**config.mk**
```make
export PLATFORM = ihp-sg13g2
export DESIGN_NAME = game_fsm_np
export DESIGN_NICKNAME = d
export VERILOG_FILES = /design/src/rtl/game_fsm_np.sv
export SDC_FILE = /design/constraint.sdc
export NUM_CORES = 1
export LEC_CHECK = 0
export BUFFER_PORTS_ARGS = -buffer_cell sg13g2_buf_1
export CORE_MARGIN = 20
export CORE_UTILIZATION = 45
export CTS_CLUSTER_SIZE = 4
export DETAILED_ROUTE_END_ITERATION = 7
export GPL_TIMING_DRIVEN = 1
export HOLD_SLACK_MARGIN = 0.03
export PLACE_DENSITY = 0.63
export REMOVE_ABC_BUFFERS = 1
export SYNTH_ARGS = -nofsm -noshare
export SYNTH_HDL_FRONTEND = slang
export SYNTH_SLANG_ARGS = --single-unit
```
**constraint.sdc**
```tcl
create_clock -name clk -period 2 [get_ports clk]
set_clock_uncertainty 0.2 [all_clocks]
set_input_delay 0.1 -clock clk [delete_from_list [all_inputs] [get_ports clk]]
set_output_delay 0.1 -clock clk [all_outputs]
set_load 0.1 [all_outputs]
```
**src/rtl/game_fsm_np.sv**
```systemverilog
// Turn-based controller for the robot-zap game: table selection, per-game switch usage,
// player rotation and framed 16-bit status messages to the UART TX path over valid/ready.
module game_fsm_np #(
    parameter int NUM_PLAYERS  = 2,
    parameter int NUM_TABLES   = 8,
    parameter int NUM_SWITCHES = 8,
    parameter int MAX_TURNS    = 16
) (
    input  logic        clk,
    input  logic        rst_n,
    input  logic        btn_c,
    input  logic        btn_u,
    input  logic        btn_d,
    input  logic        btn_l,
    input  logic        btn_r,
    input  logic        res_valid,
    input  logic        res_win,
    output logic [15:0] msg_data,
    output logic        msg_valid,
    input  logic        msg_ready,
    output logic [2:0]  state_o,
    output logic [2:0]  cur_player,
    output logic [2:0]  cursor,
    output logic [5:0]  table_sel,
    output logic [5:0]  turn_cnt
);

    typedef enum logic [2:0] {
        S_INIT       = 3'b000,
        S_MENU       = 3'b001,
        S_SEND_SETUP = 3'b011,
        S_TURN       = 3'b010,
        S_SEND_MOVE  = 3'b110,
        S_CHECK      = 3'b111,
        S_SEND_END   = 3'b101,
        S_GAMEEND    = 3'b100
    } state_t;

    localparam logic [5:0] LP_TBL_LAST  = 6'(NUM_TABLES - 1);
    localparam logic [2:0] LP_SW_LAST   = 3'(NUM_SWITCHES - 1);
    localparam logic [2:0] LP_PL_LAST   = 3'(NUM_PLAYERS - 1);
    localparam logic [5:0] LP_MAX_TURNS = 6'(MAX_TURNS);
    localparam logic [7:0] LP_SW_MASK   = 8'((1 << NUM_SWITCHES) - 1);
    localparam logic [2:0] LP_DRAW      = 3'd7;

    // Message word: type, A, C, D, zero, then even parity over bits 15..1.
    function automatic logic [15:0] f_msg(input logic [1:0] typ, input logic [5:0] a,
                                          input logic [2:0] c, input logic [2:0] d);
        logic [15:0] w_word;
        w_word    = {typ, a, c, d, 2'b00};
        w_word[0] = ^w_word[15:1];
        return w_word;
    endfunction

    state_t      r_state, w_state_next;
    logic [5:0]  r_table_sel, w_table_next;
    logic [2:0]  r_player, w_player_next;
    logic [2:0]  r_cursor, w_cursor_next;
    logic [5:0]  r_turn_cnt, w_turn_next;
    logic [7:0]  r_used, w_used_next;
    logic        r_msg_valid, w_msg_valid_next;
    logic [15:0] r_msg_data, w_msg_data_next;
    logic        w_btn_any;
    logic        w_all_used;
    logic        w_xfer;

    assign w_btn_any  = btn_c | btn_u | btn_d | btn_l | btn_r;
    assign w_all_used = ((r_used | ~LP_SW_MASK) == 8'hFF);
    assign w_xfer     = r_msg_valid & msg_ready;

    always_ff @(posedge clk or negedge rst_n) begin
        if (!rst_n) begin
            r_state     <= S_INIT;
            r_table_sel <= '0;
            r_player    <= '0;
            r_cursor    <= '0;
            r_turn_cnt  <= '0;
            r_used      <= '0;
            r_msg_valid <= 1'b0;
            r_msg_data  <= '0;
        end else begin
            r_state     <= w_state_next;
            r_table_sel <= w_table_next;
            r_player    <= w_player_next;
            r_cursor    <= w_cursor_next;
            r_turn_cnt  <= w_turn_next;
            r_used      <= w_used_next;
            r_msg_valid <= w_msg_valid_next;
            r_msg_data  <= w_msg_data_next;
        end
    end

    // msg_valid is registered alongside the state so it rises on the edge entering a SEND state.
    always_comb begin
        w_state_next     = r_state;
        w_table_next     = r_table_sel;
        w_player_next    = r_player;
        w_cursor_next    = r_cursor;
        w_turn_next      = r_turn_cnt;
        w_used_next      = r_used;
        w_msg_valid_next = r_msg_valid;
        w_msg_data_next  = r_msg_data;
        case (r_state)
            S_INIT: begin
                if (w_btn_any) begin
                    w_state_next = S_MENU;
                end else begin
                    w_table_next = (r_table_sel == LP_TBL_LAST) ? 6'd0 : r_table_sel + 6'd1;
                end
            end
            S_MENU: begin
                if (btn_c) begin
                    w_state_next     = S_SEND_SETUP;
                    w_msg_valid_next = 1'b1;
                    w_msg_data_next  = f_msg(2'b01, r_table_sel, 3'd0, LP_PL_LAST);
                end else if (btn_u) begin
                    w_table_next = (r_table_sel == LP_TBL_LAST) ? 6'd0 : r_table_sel + 6'd1;
                end else if (btn_d) begin
                    w_table_next = (r_table_sel == 6'd0) ? LP_TBL_LAST : r_table_sel - 6'd1;
                end
            end
            S_SEND_SETUP: begin
                if (w_xfer) begin
                    w_state_next     = S_TURN;
                    w_msg_valid_next = 1'b0;
                    w_player_next    = 3'd0;
                    w_cursor_next    = 3'd0;
                end
            end
            S_TURN: begin
                // A centre press on an already-used switch consumes the cycle without effect.
                if (btn_c) begin
                    if (!r_used[r_cursor]) begin
                        w_used_next[r_cursor] = 1'b1;
                        w_turn_next           = r_turn_cnt + 6'd1;
                        w_state_next          = S_SEND_MOVE;
                        w_msg_valid_next      = 1'b1;
                        w_msg_data_next       = f_msg(2'b10, r_turn_cnt + 6'd1, r_cursor, r_player);
                    end
                end else if (btn_l) begin
                    w_cursor_next = (r_cursor == 3'd0) ? LP_SW_LAST : r_cursor - 3'd1;
                end else if (btn_r) begin
                    w_cursor_next = (r_cursor == LP_SW_LAST) ? 3'd0 : r_cursor + 3'd1;
                end
            end
            S_SEND_MOVE: begin
                if (w_xfer) begin
                    w_state_next     = S_CHECK;
                    w_msg_valid_next = 1'b0;
                end
            end
            S_CHECK: begin
                if (res_valid) begin
                    if (res_win) begin
                        w_state_next     = S_SEND_END;
                        w_msg_valid_next = 1'b1;
                        w_msg_data_next  = f_msg(2'b11, r_turn_cnt, 3'd0, r_player);
                    end else if ((r_turn_cnt == LP_MAX_TURNS) || w_all_used) begin
                        w_state_next     = S_SEND_END;
                        w_msg_valid_next = 1'b1;
                        w_msg_data_next  = f_msg(2'b11, r_turn_cnt, 3'd0, LP_DRAW);
                    end else begin
                        w_state_next  = S_TURN;
                        w_player_next = (r_player == LP_PL_LAST) ? 3'd0 : r_player + 3'd1;
                    end
                end
            end
            S_SEND_END: begin
                if (w_xfer) begin
                    w_state_next     = S_GAMEEND;
                    w_msg_valid_next = 1'b0;
                end
            end
            S_GAMEEND: begin
                if (btn_c) begin
                    w_state_next  = S_MENU;
                    w_used_next   = '0;
                    w_turn_next   = '0;
                    w_player_next = '0;
                    w_cursor_next = '0;
                end
            end
            default: w_state_next = S_INIT;
        endcase
    end

    assign msg_data   = r_msg_data;
    assign msg_valid  = r_msg_valid;
    assign state_o    = r_state;
    assign cur_player = r_player;
    assign cursor     = r_cursor;
    assign table_sel  = r_table_sel;
    assign turn_cnt   = r_turn_cnt;

endmodule
```
==> results of run 1 <==
routing by layer:
layer | up-vias | share of wire [%] | track usage (%)
Metal5 | - | 0.038 | 0
Metal4 | 2 | 1.6 | 0
Metal3 | 50 | 48 | 11.8
Metal2 | 1213 | 50 | 15.5
Metal1 | 1383 | - | -
registers in the layout, summed over array words and instances (netlist names):
signal,flops
cur_player,3
cursor,3
msg_data,15
msg_valid,1
r_used,8
state_o,3
table_sel,6
turn_cnt,6
what timing repair did:
action | in CTS | in global routing
hold buffers | 2 | 0
setup buffers | 0 | 1
gates resized for setup | 0 | 0
endpoints found under the hold margin | 2 | 0
endpoints found under the setup margin | 0 | 4
Yosys cell counts:
master	count
a221oi_1	4
mux2_1	14
buf_4	3
or2_1	6
buf_2	2
nor2_1	29
nand2_1	34
a21o_1	10
and4_1	1
o21ai_1	38
nor2b_1	9
xor2_1	7
nand3b_1	3
tielo	1
nand2b_1	5
or4_1	2
mux4_1	1
inv_1	14
xnor2_1	20
nor3_1	5
buf_1	20
nor3_2	1
nor4_1	7
and3_1	3
or3_1	3
nand3_1	15
a21oi_1	25
and2_1	8
nand4_1	2
dfrbpq_1	45
a22oi_1	12
logic make-up (layout without fill, tap and decap cells):
group | after synthesis | in the layout
AO/OA/AOI/OAI | 89 | 89
multiplexers | 15 | 15
other | 1 | 1
buffers and inverters | 39 | 111
flip-flops | 45 | 45
AND/OR/NAND/NOR | 133 | 133
XOR/XNOR | 27 | 27
report_power, final:
group	internal, mW	switching [mW]	total (mW)
Sequential	1.70	0.223	1.92
Combinational	0.820	1.92	2.74
Clock	0.170	0.193	0.363
cell type report:
cell class | count | area (um^2)
tie cells | 1 | 7.26
repair buffers | 85 | 642
fillers | 658 | 5160
clock buffers | 9 | 131
multi-input cells | 264 | 2740
inverters | 14 | 76.2
flip-flops and latches | 45 | 2200
clock inverters | 3 | 16.3
worst max-delay path by stage:
stage	slack (ns)	from	endpoint	cells after the start
after global placement	0.20	cursor[1]	msg_data[10]	6
after CTS	0.09	cursor[1]	msg_data[10]	6
after detailed placement	0.1	cursor[1]	msg_data[10]	6
after global routing	0.06	cursor[1]	msg_data[10]	7
final	0.13	cursor[1]	msg_data[10]	7
after floorplan	-0.41	state_o[0]	msg_data[0]	6
metrics by stage:
| stage | std cells | hold slack (ns) |
|---|---|---|
| after floorplan | 324 | -0.00299 |
| after global placement | 406 | 0.0710 |
| after detailed placement | 406 | 0.0764 |
| after CTS | 420 | 0.0415 |
| after global routing | 421 | 0.0579 |
| final | 421 | 0.0534 |
worst max-delay path: stages (launching register included):
cell	delay, ns
dfrbpq_1	0.30
mux2_1	0.21
mux4_1	0.23
a221oi_1	0.26
nand3_1	0.13
buf_4	0.11
buf_1	0.14
mux2_1	0.16
==> results.ini, run 1 <==
[status]
outcome = complete, no violations

[floorplan]
start_util_pct = 47.7
die_h_um = 148
nWellTaps = 0
die_w_um = 148
io_pins = 48
core_mm2 = 0.0110
placementRows = 27
die-area_mm2 = 0.0218

[clocking]
clk_pin_slew_worst_paths_ns = 0.04
clk_path_buf_depth = 2
clkLatencyLatePin_ns = 0.23
cts.root.buffer_cell = buf_4
numCtsBuffers = 9
cts_tree = built
cts.sinks = 45
h-tree-depth = 3

[detailed_routing]
firstDrtPassIters = 4
drt_iter0_markers = 195
antenna_left = 0
wl_metal3_um = 5090
wl_metal2_um = 5240
detail_route.wl_per_cell_um = 24.9
vias = 2648
totalWireLength_um = 10500
metal4_length_um = 168
viasPerCell = 6.29
drcViolationCount = 0

[run]
drv_cap = 0

[timing]
fin_crit_sh_pct = 93.3
setup_violations = 0
fin_tns_setup_ns = 0
worst_pin_slew_ns = 0.431
fmax_mhz = 536
grt_setup_unrepaired = false
setup_ws_ns = 0.135
finalHoldViolCount = 0
max_slew_margin_pct = 82.8
drv_slew = 0
drv_fanout = 0
final.min_clock_period_ns = 1.87

[logic_synthesis]
ys_top_cells_by_area = dfrbpq_1, o21ai_1, xnor2_1, mux2_1, nand2_1
ys_ff_latch = 45
synth_cells = 349
synthXorXnorAreaFrac_pct = 7.49
synth_comb_area_leader = simple AND/OR/NAND/NOR gates
synthMuxAreaShare_pct = 5.58
yosys_warnings = 1
synth_compound_area_share_pct = 17.0
yosysSeqAreaShare_pct = 42.1
synth_area_leader_cell = dfrbpq_1
syn_area_mm2 = 0.00523
synth.distinct_cells = 31
netlist.area_leader.share_pct = 42.1
yosys.area_share.simple_pct = 22.3
syn_area_per_cell_um2 = 15.0

[global_route]
antenna_found_initial = 0
grt_pass1_vias = 2667
grt_pass1_wl_um = 16600
grt_use_total_pct = 6.74
grt_max_degree = 9
grt-ovfl-total = 0

[placed_design]
dp_slack_ns = 0.0985
gp_congestion = 0.520
placed_area_mm2 = 0.00562
hpwl_um = 8450
numPortBuffers = 46

[layout]
diodes = 0
final_core_util_pct = 53.0
final_common_cell = buf_1
nNetsFinal = 430
area_delta_synth_final_pct = 11.1
drive_gt1_share_pct = 2.61
final_cell_mix = buf_1, dfrbpq_1, o21ai_1
finish.instance_area_mm2 = 0.00581

[pwr]
cellPowerDensity_mw_per_mm2 = 865
total_power_mw = 5.03
leakage_nw = 342
peakVddDrop_mv = 9.02

[hold_path]
hold_class = primary input to asynchronous set/reset pin

[critical_path]
path_class = flip-flop to flip-flop
r2r_start = cursor[1]
worstPathMaxFanout = 8
worst-endpoint-required_ns = 1.92
worstPathArrival_ns = 1.78
rr_endpoint = msg_data[10]
rr_worst_depth = 7
ff2ff_setup_slack_ns = 0.13
end_kind = flip-flop
start_kind = flip-flop

Power figures use the tool's default switching activity.
==> run 2, diff against run 1 <==
CORE_MARGIN = 35   (was 20)
==> results.ini, run 2 (same netlist as run 1, synthesis figures left out) <==
[placed_design]
numPortBuffers = 46  ; unchanged
hpwl_um = 9280  ; was 8450 um
dp_cells = 405  ; was 406
gp_congestion = 0.518  ; was 0.520
dp_slack_ns = 0.182  ; was 0.0985 ns

[layout]
diodes = 0  ; unchanged
drive_gt1_share_pct = 2.86  ; was 2.61%
nFillCells = 659  ; was 658
area_delta_synth_final_pct = 11.1  ; about the same
final_common_cell = buf_1  ; unchanged
largest_reg_flops = 15  ; unchanged
nNetsFinal = 429  ; was 430
final_cell_mix = buf_1, dfrbpq_1, o21ai_1  ; unchanged
final_cells = 420  ; was 421

[critical_path]
ff2ff_setup_slack_ns = 0.17  ; was 0.13 ns
end_kind = flip-flop  ; unchanged
start_kind = flip-flop  ; unchanged
path_buf_inv = 1  ; was 2
worstPathMaxFanout = 8  ; unchanged
critPathTopFamily = multiplexers  ; unchanged
worstPathArrival_ns = 1.74  ; was 1.78 ns
crit_path_max_incr_delay_ns = 0.27  ; was 0.30 ns
crit_path_cell_trace = mux2_1, mux4_1, a221oi_1, nand3_1, buf_1, mux2_1  ; was mux2_1, mux4_1, a221oi_1, nand3_1, buf_4, buf_1, mux2_1
worst-endpoint-required_ns = 1.92  ; about the same
path_class = flip-flop to flip-flop  ; unchanged
cp_common_cell = mux2_1  ; unchanged
cpMaxStageDelayCell = dfrbpq_1  ; unchanged

[timing]
worst_pin_slew_ns = 0.436  ; was 0.431 ns
fmax_mhz = 548  ; was 536 MHz
drv_slew = 0  ; unchanged
setup_violations = 0  ; unchanged
drv_fanout = 0  ; unchanged
whs_ns = 0.0463  ; was 0.0534 ns
grt_setup_unrepaired = false  ; unchanged
final.min_clock_period_ns = 1.83  ; was 1.87 ns
setup_ws_ns = 0.174  ; was 0.135 ns
max_slew_margin_pct = 82.6  ; was 82.8%
finalHoldViolCount = 0  ; unchanged
fin_crit_sh_pct = 91.3  ; was 93.3%

[floorplan]
die-area_mm2 = 0.0316  ; was 0.0218 mm^2
placementRows = 27  ; unchanged
die_h_um = 178  ; was 148 um
die_w_um = 178  ; was 148 um
nWellTaps = 0  ; unchanged
io_pins = 48  ; unchanged
core_mm2 = 0.0110  ; unchanged
start_util_pct = 47.7  ; unchanged

[clocking]
cts.root.buffer_cell = buf_4  ; unchanged
numCtsBuffers = 9  ; unchanged
clkLatencyLatePin_ns = 0.23  ; about the same
clk_pin_slew_worst_paths_ns = 0.04  ; about the same
clk_path_buf_depth = 2  ; unchanged
cts_tree = built  ; unchanged
cts_setup_buffers = 0  ; unchanged
cts.sinks = 45  ; unchanged
h-tree-depth = 3  ; unchanged

[pwr]
power.internal_mw = 2.67  ; was 2.69 mW
swShare_pct = 46.7  ; was 46.5%
p_comb_share_pct = 54.4  ; was 54.5%
peakVddDrop_mv = 9.19  ; was 9.02 mV
clockPowerShare_pct = 7.3  ; was 7.2%
cellPowerDensity_mw_per_mm2 = 863  ; was 865 mW/mm^2
leakage_nw = 343  ; was 342 nW
total_power_mw = 5.02  ; was 5.03 mW
p_seq_share_pct = 38.3  ; about the same
p_sw_mw = 2.34  ; about the same

[global_route]
grt_pass1_vias = 2631  ; was 2667
grt_max_degree = 9  ; unchanged
grt_pass1_wl_um = 17200  ; was 16600 um
grt-ovfl-total = 0  ; unchanged
antenna_found_initial = 0  ; unchanged
grt_use_total_pct = 4.78  ; was 6.74%

[detailed_routing]
drcViolationCount = 0  ; unchanged
vias = 2610  ; was 2648
detail_route.wl_per_cell_um = 26.8  ; was 24.9 um
antenna_left = 0  ; unchanged
firstDrtPassIters = 4  ; unchanged
totalWireLength_um = 11300  ; was 10500 um
viasPerCell = 6.21  ; was 6.29
drt_iter0_markers = 120  ; was 195

[status]
outcome = complete, no violations  ; unchanged

[hold_path]
hold_class = primary input to flip-flop  ; was primary input to asynchronous set/reset pin

[run]
drv_cap = 0  ; unchanged

-- run 2: cell types whose count changed in the layout (fill, tap and decap cells not counted) --
| cell | previous run | this run |
|---|---|---|
| buf_4 | 10 | 9 |
| buf_2 | 0 | 2 |
| buf_1 | 82 | 79 |
| dlygate4sd3_1 | 2 | 3 |
-- run 2: area by class of cell --
cell class	instances	area, um^2	area share [%]
clock buffers	9	131	2.25
clock inverters	3	16.3	0.281
inverters	14	76.2	1.31
multi-input cells	264	2740	47.1
flip-flops and latches	45	2200	37.9
tie cells	1	7.26	0.125
repair buffers	84	640	11.0
-- run 2: power by group through the flow --
stage               combinational (mW)  clock, mW  sequential (mW)
floorplan                         1.15          0             2.90
global placement                  2.72          0             1.93
detailed placement                2.74          0             1.94
CTS                               2.75      0.377             1.92
global route                      2.94      0.405             1.96
finish                            2.73      0.368             1.92
-- run 2: path summary, 6_finish.rpt --
kind                               from      endpoint  cells past startpoint
max                           cursor[1]  msg_data[12]                      6
min                             res_win    state_o[2]                      3
max reg2reg                   cursor[1]  msg_data[12]                      6
min reg2reg                msg_data[11]  msg_data[11]                      2
max in group asynchronous         rst_n   turn_cnt[1]                      4
min in group asynchronous         rst_n     r_used[4]                      2
-- run 2: repair_timing --
item / 4_1_cts / 5_1_grt
endpoints found under the setup margin: 0 / 0
endpoints found under the hold margin: 6 / 0
hold buffers: 3 / 0
resized for setup: 0 / 0
-- run 2: worst reg2reg max path, stage delays in order (launching register included) --
cell      delay, ns
dfrbpq_1       0.27
mux2_1         0.20
mux4_1         0.22
a221oi_1       0.24
nand3_1        0.23
buf_1          0.20
mux2_1         0.16
-- run 2: routing by layer --
layer | global-route usage, % | wire, um
Metal5 | 0 | 0
Metal4 | 0 | 169
Metal2 | 11.2 | 5770
Metal3 | 8.20 | 5340
-- run 2: per-stage QoR --
stage / cell area (um^2) / TNS (ns) / util, %
finish: 5810 / 0 / 53.0
global route: 5810 / 0 / 53.0
CTS: 5810 / 0 / 53.0
detailed placement: 5620 / 0 / 51.2
global placement: 5620 / 0 / 51.2
floorplan: 5020 / -5.18 / -
==> run 3, diff against run 2 <==
clock period = 2.35 ns   (was 2 ns; I/O delays follow)
==> results.ini, run 3 (same netlist as run 1, synthesis figures left out) <==
[status]
outcome = complete, no violations  ; unchanged

[global_route]
grt_pass1_wl_um = 17400  ; was 17200 um
grt_max_degree = 9  ; unchanged
grt_use_total_pct = 4.91  ; was 4.78%
grt_pass1_vias = 2654  ; was 2631
grt-ovfl-total = 0  ; unchanged
antenna_found_initial = 0  ; unchanged

[floorplan]
io_pins = 48  ; unchanged
nWellTaps = 0  ; unchanged
die_w_um = 178  ; unchanged
start_util_pct = 47.7  ; unchanged
core_mm2 = 0.0110  ; unchanged
die-area_mm2 = 0.0316  ; unchanged
placementRows = 27  ; unchanged
die_h_um = 178  ; unchanged

[pwr]
total_power_mw = 4.26  ; was 5.02 mW
leakage_nw = 346  ; was 343 nW
cellPowerDensity_mw_per_mm2 = 735  ; was 863 mW/mm^2
peakVddDrop_mv = 12.4  ; was 9.19 mV

[placed_design]
hpwl_um = 9190  ; was 9280 um
gp_congestion = 0.515  ; was 0.518
placed_area_mm2 = 0.00560  ; was 0.00562 mm^2
numPortBuffers = 46  ; unchanged

[detailed_routing]
antenna_left = 0  ; unchanged
wl_metal2_um = 5670  ; was 5770 um
drt_iter0_markers = 130  ; was 120
drcViolationCount = 0  ; unchanged
firstDrtPassIters = 4  ; unchanged
detail_route.wl_per_cell_um = 26.7  ; was 26.8 um
totalWireLength_um = 11200  ; was 11300 um
vias = 2586  ; was 2610
wl_metal3_um = 5300  ; was 5340 um
metal4_length_um = 207  ; was 169 um
viasPerCell = 6.17  ; was 6.21

[layout]
area_delta_synth_final_pct = 10.9  ; was 11.1%
largest_reg_flops = 15  ; unchanged
final_common_cell = buf_1  ; unchanged
finish.instance_area_mm2 = 0.00580  ; was 0.00581 mm^2
final_cell_mix = buf_1, dfrbpq_1, o21ai_1  ; unchanged
nNetsFinal = 428  ; was 429
nFillCells = 642  ; was 659
diodes = 0  ; unchanged
drive_gt1_share_pct = 2.39  ; was 2.86%
ff_latch_area_mm2 = 0.00220  ; unchanged
multiInputGateArea_mm2 = 0.00274  ; unchanged

[clocking]
clk_pin_slew_worst_paths_ns = 0.04  ; about the same
cts-hold-fix-buffers = 3  ; unchanged
clk_path_buf_depth = 2  ; unchanged
cts.root.buffer_cell = buf_4  ; unchanged
numCtsBuffers = 9  ; unchanged
clkLatencyLatePin_ns = 0.24  ; was 0.23 ns
cts_tree = built  ; unchanged
cts_resized = 0  ; unchanged
cts_setup_buffers = 0  ; unchanged
cts.sinks = 45  ; unchanged
h-tree-depth = 3  ; unchanged

[timing]
whs_ns = 0.0594  ; was 0.0463 ns
fmax_mhz = 497  ; was 548 MHz
worst_pin_slew_ns = 0.446  ; was 0.436 ns
drv_fanout = 0  ; unchanged
finalHoldViolCount = 0  ; unchanged
drv_slew = 0  ; unchanged
grt_setup_unrepaired = false  ; unchanged
setup_violations = 0  ; unchanged
fin_crit_sh_pct = 85.7  ; was 91.3%
max_slew_margin_pct = 82.2  ; was 82.6%
final.min_clock_period_ns = 2.01  ; was 1.83 ns

[hold_path]
hold_class = primary input to flip-flop  ; unchanged
hold_path_depth = 4  ; was 3

[critical_path]
rr_worst_depth = 7  ; was 6
worstPathArrival_ns = 1.94  ; was 1.74 ns
path_class = flip-flop to flip-flop  ; unchanged
end_kind = flip-flop  ; unchanged
start_kind = flip-flop  ; unchanged
worstPathMaxFanout = 8  ; unchanged
worst-endpoint-required_ns = 2.28  ; was 1.92 ns

[run]
drv_cap = 0  ; unchanged

## run 3: cell count changes in the layout (fill, tap and decap cells not counted)
cell / change
buf_2: -2
buf_1: +1
## run 3: area by class of cell
class | count | area share, %
clock inverter | 3 | 0.282
inverter | 14 | 1.31
tie | 1 | 0.125
sequential | 45 | 38.0
multi-input combinational | 264 | 47.2
clock buffer | 9 | 2.25
timing repair buffer | 83 | 10.9
## run 3: final timing paths
path                         startpoint           end  slack, ns
min in group asynchronous         rst_n   msg_data[7]       0.30
max                           cursor[1]  msg_data[10]       0.34
max in group asynchronous         rst_n     cursor[2]       1.04
min reg2reg                msg_data[11]  msg_data[11]       0.08
min                             res_win   msg_data[2]       0.06
max reg2reg                   cursor[1]  msg_data[10]       0.34
## run 3: stage by stage
stage	instances	worst slack, ns	util (%)	TNS, ns
6_report	419	0.336	52.9	0
4_1_cts	419	0.357	52.9	0
3_5_place_dp	404	0.368	51.1	0
5_1_grt	419	0.188	52.9	0
2_1_floorplan	324	-0.0615	-	-0.195
3_3_place_gp	404	0.432	51.1	0
## run 3: where the power goes
part           internal, mW  switching, mW
Combinational         0.680           1.65
Sequential             1.45          0.173
Clock                 0.144          0.168
## run 3: routing by layer
metal	GRT usage [%]	share of wire, %	vias to the layer above
Metal2	11.5	51	1164
Metal3	8.47	47	46
Metal5	0	0.25	-
Metal1	-	-	1374
Metal4	0.0140	1.8	2
## run 3: critical path, stage by stage, from the launching register on
cell	delay (ns)
dfrbpq_1	0.28
buf_1	0.20
mux2_1	0.20
mux4_1	0.22
a221oi_1	0.26
nand3_1	0.20
buf_1	0.20
mux2_1	0.16
